## src/rtl/fwd_ctrl.sv

```systemverilog
// Forwarding and load-use hazard control for a 5-stage pipeline.
// Tracks EX/MEM/WB destinations and registers EX operand-mux selects one cycle ahead.
module fwd_ctrl #(
   parameter int unsigned REG_AW = 5,
   parameter int unsigned CNT_W  = 16
) (
   input  logic              clk,
   input  logic              rst_n,
   input  logic              id_valid,
   input  logic [REG_AW-1:0] id_rs,
   input  logic [REG_AW-1:0] id_rt,
   input  logic              id_rs_used,
   input  logic              id_rt_used,
   input  logic [REG_AW-1:0] id_rd,
   input  logic              id_reg_write,
   input  logic              id_mem_read,
   input  logic              flush,
   input  logic              cnt_clr,
   output logic              fwd_a_c0,
   output logic              fwd_a_c1,
   output logic              fwd_b_c0,
   output logic              fwd_b_c1,
   output logic              stall,
   output logic [CNT_W-1:0]  stall_cnt
);

   logic [REG_AW-1:0] r_ex_rd, r_mem_rd, r_wb_rd;
   logic              r_ex_wr, r_mem_wr, r_wb_wr;
   logic              r_ex_ld, r_mem_ld, r_wb_ld;
   logic [1:0]        r_fwd_a, r_fwd_b;
   logic [CNT_W-1:0]  r_stall_cnt;

   logic              w_stall;
   logic              w_rs_hit, w_rt_hit;
   logic              w_issue;
   logic [1:0]        w_sel_a, w_sel_b;

   // Nearest producer wins: EX (01), then MEM (10), then WB (11), else register file.
   function automatic logic [1:0] f_sel(
      input logic [REG_AW-1:0] src,
      input logic              used,
      input logic              blocked,
      input logic [REG_AW-1:0] ex_rd,
      input logic              ex_wr,
      input logic [REG_AW-1:0] mem_rd,
      input logic              mem_wr,
      input logic [REG_AW-1:0] wb_rd,
      input logic              wb_wr
   );
      logic [1:0] sel;
      sel = 2'b00;
      if (!blocked && used && (src != '0)) begin
         if (ex_wr && (ex_rd == src)) begin
            sel = 2'b01;
         end else if (mem_wr && (mem_rd == src)) begin
            sel = 2'b10;
         end else if (wb_wr && (wb_rd == src)) begin
            sel = 2'b11;
         end
      end
      return sel;
   endfunction

   always_comb begin
      w_rs_hit = id_rs_used && (id_rs != '0) && (id_rs == r_ex_rd);
      w_rt_hit = id_rt_used && (id_rt != '0) && (id_rt == r_ex_rd);
      // Gated by rst_n so stall stays low while held in reset.
      w_stall  = rst_n && id_valid && !flush && r_ex_ld && r_ex_wr && (w_rs_hit || w_rt_hit);
      w_issue  = id_valid && !flush && !w_stall;
      w_sel_a  = f_sel(id_rs, id_rs_used, !w_issue, r_ex_rd, r_ex_wr,
                       r_mem_rd, r_mem_wr, r_wb_rd, r_wb_wr);
      w_sel_b  = f_sel(id_rt, id_rt_used, !w_issue, r_ex_rd, r_ex_wr,
                       r_mem_rd, r_mem_wr, r_wb_rd, r_wb_wr);
   end

   always_ff @(posedge clk) begin
      if (!rst_n) begin
         r_ex_rd  <= '0;
         r_ex_wr  <= 1'b0;
         r_ex_ld  <= 1'b0;
         r_mem_rd <= '0;
         r_mem_wr <= 1'b0;
         r_mem_ld <= 1'b0;
         r_wb_rd  <= '0;
         r_wb_wr  <= 1'b0;
         r_wb_ld  <= 1'b0;
         r_fwd_a  <= 2'b00;
         r_fwd_b  <= 2'b00;
      end else begin
         r_wb_rd  <= r_mem_rd;
         r_wb_wr  <= r_mem_wr;
         r_wb_ld  <= r_mem_ld;
         r_mem_rd <= r_ex_rd;
         r_mem_wr <= r_ex_wr;
         r_mem_ld <= r_ex_ld;
         if (w_issue) begin
            r_ex_rd <= id_rd;
            r_ex_wr <= id_reg_write && (id_rd != '0);
            r_ex_ld <= id_mem_read;
         end else begin
            r_ex_rd <= '0;
            r_ex_wr <= 1'b0;
            r_ex_ld <= 1'b0;
         end
         r_fwd_a <= w_sel_a;
         r_fwd_b <= w_sel_b;
      end
   end

   always_ff @(posedge clk) begin
      if (!rst_n) begin
         r_stall_cnt <= '0;
      end else if (cnt_clr) begin
         r_stall_cnt <= '0;
      end else if (w_stall && !(&r_stall_cnt)) begin
         r_stall_cnt <= r_stall_cnt + 1'b1;
      end
   end

   assign stall     = w_stall;
   assign stall_cnt = r_stall_cnt;
   assign fwd_a_c0  = r_fwd_a[0];
   assign fwd_a_c1  = r_fwd_a[1];
   assign fwd_b_c0  = r_fwd_b[0];
   assign fwd_b_c1  = r_fwd_b[1];

   logic w_unused;
   assign w_unused = r_wb_ld;

endmodule

```

## config.mk

```make
export PLATFORM = asap7
export DESIGN_NAME = fwd_ctrl
export DESIGN_NICKNAME = d
export VERILOG_FILES = /design/src/rtl/fwd_ctrl.sv
export SDC_FILE = /design/constraint.sdc
export NUM_CORES = 1
export LEC_CHECK = 0
export BUFFER_PORTS_ARGS = -buffer_cell BUFx2_ASAP7_75t_R
export CAP_MARGIN = 20
export CORE_MARGIN = 1.5
export CORE_UTILIZATION = 40
export CORNER = TC
export CTS_CLUSTER_DIAMETER = 20
export DETAILED_ROUTE_END_ITERATION = 12
export SLEW_MARGIN = 20
export SYNTH_ARGS = -nofsm -noshare
export SYNTH_HDL_FRONTEND = slang
export SYNTH_SLANG_ARGS = --single-unit
```

## constraint.sdc

```tcl
# times in ps, capacitances in fF
create_clock -name clk -period 512 [get_ports clk]
set_input_delay 25.6 -clock clk [delete_from_list [all_inputs] [get_ports clk]]
set_output_delay 25.6 -clock clk [all_outputs]
set_load 3 [all_outputs]
```

==> summary by stage, run 1 <==
Critical path
Counting cells, the worst reg-to-reg path comes to 5. The worst setup path is launched from a flop. Data on the critical path is required at its endpoint by 486 ps. The largest single stage delay on the critical path is 92 ps.

The cell family contributing the most delay on the critical path is compound AO/OA/AOI/OAI gates. Traced cell by cell, the critical path runs through XOR2x2, AND5x1, AO22x1, AND2x2, BUFx2. The start-to-end type of the worst setup path is reg2out. In this run the worst path has a maximum fanout of 15. The number of stages on the worst setup path is 5.

For the worst setup path, the data arrival time is 372 ps. The worst setup path is captured at a primary output. The number of buffers and inverters on the critical path is 1.

The critical-path cell with the highest stage delay is AO22x1.

Placed design
The post-detailed-placement cell area is 36.23 µm². The placed wire-length estimate is 495.6 µm. The post-place setup slack is 165.4 ps. In this run the tool buffered the top-level ports with 44 buffer cells. The final weighted congestion in routability-driven placement is 0.5295.

Power and ir drop
The power density over the cells is about 4600 nW/µm². The worst-case IR drop observed on VDD is 1.306 mV. For this design the static power due to leakage is about 31 nW.

GRT
The maximum number of pins on one net before global-route repair is 16. The total overflow left after global routing is 0. For this run, the total global-route usage over all layers was measured as 0.05498. The number of global-route vias before repair came to 2120. The first global-routing pass estimated 992 µm of wire.

Routing
The total detailed-routing wirelength is 637 µm. The first TritonRoute pass finished after 2 iterations. The routed layout has 2240 vias. The per-cell routed wire length is 1.820 µm.

The wire length on M3 is 266 µm. Dividing the detail-routed via count by the number of cells gives 6.400. The total routed wire length on the M2 layer is approximately 280 µm.

The post-detailed-route count of antenna-violating nets is 0. In this run, the number of DRC markers left after iteration 0 of detailed routing was 35. For this run, design rule violations remaining after detail routing come to 0. Wire segments on M4 add up to 56 µm in the final route.

Run
The tool flagged a number of max-cap violations equal to 0.

Timing
The final worst setup slack is 113.9 ps. Based on the critical path, the design can be clocked at up to 2.512 GHz. The max-slew violation count came to 0. After routing, the total negative slack on setup checks comes to 0 ps. Setup repair after global routing left no endpoint under its margin. The minimum clock period is roughly 400 ps. At the pin with the least slew margin, the transition time is 154.4 ps. For the final database, setup skew stands at 4.917 ps.

The tightest slew margin relative to the limit is 0.5175. Of the available clock period, the critical path in the final layout requires 0.7774. Setup violations remaining at the end of the flow were counted as 0. The hold violation count in the final report came to 0.

CTS
The deepest level of the CTS H-tree is 2. TritonCTS created 5 clock buffers. The latest clock arrival within the worst-skew pair is between 50 and 60 ps.

TritonCTS built the clock tree. The root buffer cell chosen for the clock tree is BUFx2. In this run the deepest clock path goes through 2 buffers. The count of clock tree sinks is 39. After clock tree synthesis, the clock-pin slew on the worst setup and hold paths is 38 ps.

The number of setup buffers added after CTS is 0.

Outcome
The run finished with clean final reports.

Cells and area
0 antenna diodes ended up in the layout. With fillers left out, the area of the finished cells amounts to 38.30 µm². Leaving out fill and tap cells, the most frequent cell in the layout is BUFx2.

The library cells used most frequently in the layout, excluding fill and tap cells, are BUFx2, DFFHQNx1, INVx1. Relative to the synthesized area, the layout overhead comes to 19.57%. In the final layout, the share of cells above drive strength 1 is 0.4755. The final cell utilization of the core is 0.4975.

The number of nets in the final layout is 309.

Synth
The simple-gate portion of the synthesized area is 0.2604. The post-synthesis xor/xnor area fraction is 0.1502. The main combinational cell family by area after synthesis is simple AND/OR/NAND/NOR gates. The number of nets in the synthesized netlist is roughly 250. In this run, synthesis produced a sequential element count of 39. For this run, the number of Yosys warnings is 1. The post-synth design cell area is 32.03 µm². After technology mapping, the gate count stands at 228.

The share of the Yosys chip area taken by registers is 0.3550. The synthesized-area fraction occupied by ao, oa, aoi and oai cells was 0.1702. The post-synthesis area per instance is 0.1405 µm².

After synthesis, the netlist uses 32 different library cells. The arithmetic-cell share of the synthesized area counting full adders, half adders and majority gates is 0.

Floorplanning
The number of standard-cell rows in the floorplan is 32. For this configuration, the core starts out at a cell density of 0.4161. The die covers 142.8 µm². 45 I/O pins were placed. From left edge to right edge, the die measures between 10 and 15 µm.

The core box area is just under 80 µm². The vertical die dimension is approximately 12 µm.

Hold path
The worst min-delay path category is in2reg. Along the worst hold path, the cell count comes to 3.
[final cells by class]
class | count | area (µm²)
Clock buffer | 8 | 0.9769
Fill cell | 376 | 38.68
Inverter | 27 | 1.181
Multi-Input combinational cell | 153 | 18.60
Sequential cell | 39 | 11.37
Tap cell | 64 | 1.866
Timing Repair Buffer | 59 | 4.301
[timing repair]
action	CTS	global route
hold buffers	9	6
endpoints found under the setup margin	0	0
gates resized for setup	0	0
hold endpoints to repair	8	6
[sequential cells by signal, summed over array words and instances, names as in the netlist, 2 cells and up]
signal     cells
r_fwd_b        2
r_ex_rd        5
r_mem_rd       5
r_wb_rd        5
stall_cnt     16
r_fwd_a        2
[kinds of logic (layout without fill, tap and decap cells)]
group | after synthesis | after routing
flops | 39 | 39
xor+xnor | 30 | 30
buf+inv | 36 | 94
simple gates | 86 | 86
compound gates | 37 | 37
[metal layers]
layer / global-route usage / share of wire / vias to the layer above
M4: 0.02461 / 0.088 / 26
M6: 0 / 0 / 0
M2: 0.1323 / 0.44 / 1190
M5: 0.01798 / 0.047 / 0
M7: 0 / 0 / -
M3: 0.09582 / 0.42 / 117
M1: - / - / 907
[Yosys cell counts, drive strengths merged]
library cell	number	area, µm²
OA211	7	0.8165
OR5	5	0.5978
BUF	9	0.8748
NOR3	3	0.4811
AOI22	2	0.2916
AND5	5	0.5832
AO32	2	0.2333
OR4	11	1.137
NOR2	18	1.575
INV	27	1.181
AO31	9	2.100
XOR2	18	2.887
AND3	11	0.9623
OA31	1	0.2187
OA21	6	0.6124
AO21	2	0.1750
OR2	3	0.2916
AOI211	1	0.1750
AOI21	5	0.5832
DFFHQN	39	11.37
AO22	1	0.1312
AND2	10	0.8748
OR3	8	0.7144
AND4	5	0.5103
OAI21	1	0.1166
NAND2	7	0.6124
XNOR2	12	1.925
[report_power, final]
part	total (mW)	internal, mW	switching, mW	leakage (nW)
logic	0.0201	0.0115	0.00858	21.6
clock network	0.0647	0.0344	0.0303	1.26
registers	0.0911	0.0903	0.000865	8.56
total	0.176	0.136	0.0397	31.4
[per-stage QoR]
stage	hold WS, ps	power [mW]	std cells
floorplan	27.45	0.1079	228
global placement	44.41	0.1134	327
detailed placement	44.82	0.1134	327
CTS	0.1230	0.1766	344
global route	0.7435	0.1802	350
finish	3.870	0.1759	350
[path summary, 6_finish.rpt]
| kind | from | to | slack (ps) |
|---|---|---|---|
| setup / recovery | r_ex_rd[2] | stall | 114 |
| setup reg to reg | r_ex_rd[2] | stall_cnt[2] | 160 |
| hold reg to reg | r_mem_wr | r_wb_wr | 57 |
| hold / removal | id_rt_used | r_fwd_b[0] | 4 |
[tightest hold or removal path: stages]
cell,delay [ps]
BUFx2,15
OA21x2,19
AND3x1,16
No activity file was read; power rests on OpenSTA's default activity.
==> run 2: changes to the inputs <==
clock period = 330 ps   (was 512 ps; I/O delays follow)
==> run 2 against run 1 <==
  * Clock power is 100% higher
  * Cell count increased by 4.0%
  * Combinational power up 69%
  * Critical path type is now reg2reg
==> summary by stage, run 2 (same netlist as run 1, synthesis figures left out) <==
Floorplanning
The vertical die dimension is 11.95 µm. The floorplan has 32 rows. The effective utilization at floorplan is 0.4161. Pin placement for this block handled 45 I/O pins. The floorplan step defined a die boundary enclosing 142.8 µm². From left edge to right edge, the die measures 11.95 µm. After floorplanning, the core was sized to cover 76.98 µm².

CTS
The CTS tree is built. The clock-pin slew on the worst setup and hold paths is around 43 ps. The maximum root-to-sink buffer count is 2.

The count of clock tree sinks is 39. The later pin in the worst-skew pair is clocked with a latency of 57 ps. The root buffer cell is BUFx2.

TritonCTS created 5 clock buffers. The deepest level of the CTS H-tree is 2.

Routing
The number of vias per cell after detailed routing is 6.423. Before antenna repair, the detailed router went through 2 iterations. The number of vias in the routed layout is 2338. The final layout contains routed wiring with a total length of 664 µm. The total routed wire length on the M2 layer is ~280 µm. In the routed design, unresolved DRC markers number 0. Detailed routing placed a total of 283 µm of wire on M3. In this run the remaining antenna-violating nets after routing total 0. After the first detailed-routing iteration, the DRC count stood at 37. After detailed routing, the average wire length per cell comes to 1.824 µm. The total length of routed M4 wires is ~65 µm.

Timing
The max-slew violation count came to 0. The final clock period utilization by the worst path is 0.9803. In this run the tightest slew margin relative to its limit is 0.6295. After layout, the minimum clock period comes to 323.5 ps. Setup violations remaining at the end of the flow were counted as 0. For the pin with the worst max-slew slack, the measured transition is 118.6 ps. The hold violation count in the final report is 0. The highest attainable clock frequency is 3.091 GHz. The worst-case clock skew is 6.356 ps. Setup repair after global routing left no endpoint under its margin. Setup total negative slack on the finished layout was measured at 0 ps. Hold timing on the final database bottoms out at a slack of 5.600 ps.

Critical path
The worst setup path is launched from a flop. In this run the critical register-to-register path is launched from r_ex_rd[3]. The critical path launch point is r_ex_rd[3].

STA classifies the critical path endpoint as a flop. The arrival time of the worst setup path is 368 ps. The data required time of the worst path is 374 ps. For the worst flop-to-flop path, the logic depth is 7. By startpoint and endpoint, the worst setup path is classified as reg2reg.

The critical register-to-register path endpoint is stall_cnt[2]. Of all nets on the critical path, the largest fanout is 14. The setup slack of the most critical reg-to-reg path is 6 ps.

GRT
For this run, the total global-route usage over all layers was measured as 0.05798. The number of global-route vias before repair was 2227. For this run, global-route usage on M4 was measured as 0.02290. The overflow left after global routing is 0. The M2 capacity usage during global routing is 0.1384. The first-pass GRT wire length is 1041 µm. Entering global routing, the biggest net connects 15 pins.

The M3 routing resource usage after global routing is 0.1037. After global routing, the most crowded layer is M2.

Placed design
The post-detailed-placement cell area is 36.73 µm². The placed wire-length estimate is 506.7 µm. The final weighted congestion in routability-driven placement is 0.5419. The count of buffers added on input and output ports is 44.

Cells and area
The top cell types in the final layout, fill and taps aside, are BUFx2, DFFHQNx1, INVx1. The area of the multi-input gates is 18.97 µm². The final layout contains 323 nets. The area taken by flip-flops and latches is 11.37 µm². The area added between synthesis and finish is 25.67%.

Fill cells in the final layout number ~390. The number of diodes is 0. The flip-flop count of the largest register, all copies and words added is 16. In the final layout, the share of cells above drive strength 1 is 0.5100. After routing the design area is 40.26 µm². Measured on the finished design, the core utilization comes to 0.5229. The library cell used most frequently in the layout, excluding fill and tap cells, is BUFx2.

Power and ir drop
The static leakage power is about 35 nW. The worst supply voltage drop on vdd is 2.120 mV. The power density over the cells is about 7600 nW/µm².

Total power for the finished layout comes to 0.3057 mW.

Hold path
The critical hold path startpoint is id_mem_read. The worst min-delay path category is in2reg. The end of the worst hold path is r_ex_ld. Along the worst hold path, the cell count comes to 4.

Run
The total of max-cap violations is 0.

Outcome
The run finished with clean final reports.
## run 2: changes by cell type in the layout (fill, tap and decap cells not counted)
cell and change:
INVx6 +1, AND5x2 +2, BUFx2 +5, AO22x1 -1, BUFx3 +8, AO22x2 +1
BUFx24 +2, AND5x1 -2, BUFx6f +1, BUFx10 -3
## run 2: area by class of cell
type	count	share of cell area
clock buffer	7	0.03079
clock inverter	1	0.002897
tap	64	0.04636
multi-input combinational	153	0.4712
inverter	27	0.02934
sequential	39	0.2825
timing repair buffer	73	0.1369
## run 2: stage by stage
step                setup WS [ps]  std cells
finish                      6.490        364
global route                1.134        364
CTS                         8.570        364
detailed placement          19.94        332
global placement            19.47        332
floorplan                   34.70        228
## run 2: worst max-delay path, cell delays in order (launching register included)
cell and delay [ps]:
DFFHQNx1 71, XOR2x2 40, AND5x2 47, AO22x2 29, BUFx6f 16, BUFx3 33, AND5x1 47, OA21x2 22
## run 2: worst max-delay path by stage
stage | slack [ps] | cells past startpoint | end
floorplan | 35 | 7 | stall_cnt[13]
global placement | 19 | 5 | stall_cnt[10]
detailed placement | 20 | 5 | stall_cnt[10]
CTS | 9 | 7 | stall_cnt[2]
global route | 1 | 7 | stall_cnt[2]
finish | 6 | 7 | stall_cnt[2]
## run 2: per-layer routing
metal  share of wire  vias up
M7                 0        -
M6                 0        0
M5             0.047        0
M4             0.098       30
M3              0.43      129
M2              0.43     1244
M1                 -      935
## run 2: timing repair
action                                  CTS  global route
endpoints found under the setup margin    1             0
hold buffers                             20             0
hold endpoints to repair                 13             0
resized for setup                         3             0
setup buffers                             4             0
## run 2: report_power, final
part | switching, mW | internal [mW] | leakage [nW]
Sequential | 0.00130 | 0.140 | 8.56
Combinational | 0.0144 | 0.0195 | 24.0
Clock | 0.0530 | 0.0775 | 1.93
Total | 0.0687 | 0.237 | 34.5
==> run 3: changes to the inputs <==
GPL_TIMING_DRIVEN = 0   (was default)
==> run 3 against run 2 <==
  * Die area stayed put
  * Highest routed layer unchanged
  * Cell count is 1.6% higher
  * First-iteration DRC count is 14% lower
  * The flow now finishes with violations (negative hold slack)
  * Flip-flop and latch count stayed put
  * Count of clock-buffer cells in the layout stayed put
  * Sequential share of layout area stayed put
  * Global-route usage hardly changed
  * Non-clock buffer count is 6 higher
==> summary by stage, run 3 (same netlist as run 1, synthesis figures left out) <==
Outcome
The flow ran to the end, but the final reports show violations. The checks that failed: negative hold slack.

Timing
The tightest slew margin relative to the limit is 0.7726. Once routing completed, OpenROAD measured the worst setup slack at approximately 12 ps. The hold violation count in the final report came to 1. The final-layout worst hold slack is -0.06516 ps. The final sum of negative setup slack is 0 ps. The minimum clock period is 318.0 ps. Setup repair after global routing left no endpoint under its margin. For the pin with the worst max-slew slack, the measured transition is 72.78 ps.

The highest attainable clock frequency is between 3 and 4 GHz. The max-slew violation count was 0. The final clock period utilization by the worst path is 0.9636. Setup violations remaining at the end of the flow were counted as 0. The worst-case clock skew is 6.777 ps.

Floorplanning
The effective utilization at floorplan is 0.4161. The area enclosed by the die boundary is 142.8 µm². The overall die width is 11.95 µm. The initialized floorplan defines 32 standard-cell rows. The core box area is 76.98 µm².

The I/O pin count is 45. In this run the vertical extent of the chip is 11.95 µm.

Cells and area
The register with the most flip-flops in the layout has 16 of them. The library cell used most frequently in the layout, excluding fill and tap cells, is BUFx2. The layout has 423 filler cells.

The final layout contains 329 nets. In the layout the commonest cells are BUFx2, DFFHQNx1, INVx1. The area added between synthesis and finish is 25.67%. The number of diodes is 0. The ratio of cells with drive above 1 in the final layout is 0.5196.

CTS
The latest clock arrival within the worst-skew pair is about 56 ps. The deepest level of the CTS H-tree is 2. The number of buffers created by CTS is 5. The clock drives 39 sinks. The maximum root-to-sink buffer count is 2. TritonCTS built the clock tree.

After clock tree synthesis, the clock-pin slew on the worst setup and hold paths is 41 ps. The cell sitting at the root of the clock tree is a BUFx2.

Power and ir drop
IR analysis of the VDD net gives a maximum drop of 1.777 mV. In this run the power density over the cells is 6432 nW/µm². The total design power is 0.2589 mW. The static leakage power is 34.88 nW.

Routing
The post-detailed-route count of antenna-violating nets is 0. For this block, the routed nets add up to 661 µm of wire. The first-pass iteration count of the detailed router is 2.

In the routed design, unresolved DRC markers number 0. The routed layout has between 2000 and 2500 vias. The per-cell routed wire length is between 1.5 and 2 µm. After detailed routing, the number of vias per cell comes to 6.284.

The detailed router finished its first iteration with 32 violations.

Critical path
Data on the critical path arrives at its endpoint at 301 ps. The delay of the slowest cell on the worst path is 63 ps. The signal on the critical path passes through BUFx3, XOR2x2, AND5x2, AO22x2, BUFx6f, AND2x2, BUFx2. The start-to-end type of the worst setup path is reg2out. At the worst endpoint, the required time is 314 ps. The highest fanout seen on the critical path is 4. The slowest stage of the critical path is the DFFHQNx1 cell. The critical path launch point is r_ex_rd[4].

The worst setup path is launched from a flop. In this run the critical register-to-register path is launched from stall_cnt[0]. The critical path endpoint category is a primary output.

Hold path
The critical hold path startpoint is cnt_clr. The min-delay analysis places its worst path in the category in2reg.

GRT
After global routing the overflow that remains totals 0. The overall track demand over capacity in global routing is 0.05763. The first-pass GRT wire length is 1039 µm. The number of global-route vias before repair is 2247. The maximum number of pins on one net before global-route repair is 13.

Placed design
After legalization and detailed placement, the total HPWL measured 507.4 µm. Before CTS, the worst setup slack after placement is 17.74 ps. At the end of routability-driven placement, the weighted congestion stood at approximately 0.54. Buffers placed on the I/O ports in this run total 44.

Run
The total of max-cap violations is 0.
-- run 3: cell count changes in the layout (fill, tap and decap cells not counted) --
cell / previous run / this run
INVx3: 0 / 1
BUFx3: 8 / 9
BUFx24: 2 / 0
BUFx6f: 1 / 3
INVx6: 1 / 0
BUFx10: 0 / 1
BUFx2: 69 / 72
BUFx4f: 0 / 1
-- run 3: cell type report --
cell class	instances	area, µm²	area share
plain buffers	8	0.7290	0.01811
repair buffers	71	5.380	0.1336
inverters	27	1.181	0.02934
multi-input cells	153	18.97	0.4712
well taps	64	1.866	0.04636
flip-flops and latches	39	11.37	0.2825
clock buffers	7	0.6853	0.01702
clock inverters	1	0.07290	0.001811
-- run 3: per-stage QoR --
stage	util	instance area, µm²	hold slack (ps)	cells
2_1_floorplan	-	32.03	18.35	228
3_3_place_gp	0.4820	37.11	35.42	336
3_5_place_dp	0.4820	37.11	35.71	336
4_1_cts	0.5229	40.26	1.488	370
5_1_grt	0.5229	40.26	0.6157	370
6_report	0.5229	40.26	-0.06516	370
-- run 3: path summary, 6_finish.rpt --
kind | endpoint | slack (ps) | cells past startpoint
max reg2reg | stall_cnt[3] | 15 | 6
min reg2reg | r_wb_wr | 55 | 1
min | stall_cnt[15] | -0.07 | 4
max | stall | 12 | 7
-- run 3: what timing repair did --
| item | in CTS | in global routing |
|---|---|---|
| resized for setup | 3 | 0 |
| setup endpoints to repair | 1 | 0 |
| hold buffers | 17 | 0 |
| hold endpoints to repair | 13 | 0 |
| setup buffers | 10 | 0 |
-- run 3: critical path, delay by kind of cell, from the launching register on --
family | cells | cell delay, ps
buf+inv | 3 | 64
xor+xnor | 1 | 33
simple gates | 2 | 57
flops | 1 | 63
compound gates | 1 | 29
-- run 3: per-layer routing --
| metal | vias up | track usage | wire length (µm) |
|---|---|---|---|
| M6 | 0 | 0 | 0 |
| M5 | 0 | 0.01945 | 31 |
| M7 | - | 0 | 0 |
| M4 | 26 | 0.02032 | 48 |
| M2 | 1237 | 0.1328 | 294 |
| M1 | 947 | - | - |
| M3 | 115 | 0.1092 | 287 |
-- run 3: where the power goes --
part           switching, mW  total, mW  internal [mW]
registers            0.00121      0.141          0.140
logic                 0.0147     0.0349         0.0202
clock network         0.0479     0.0827         0.0348
total                 0.0638      0.259          0.195
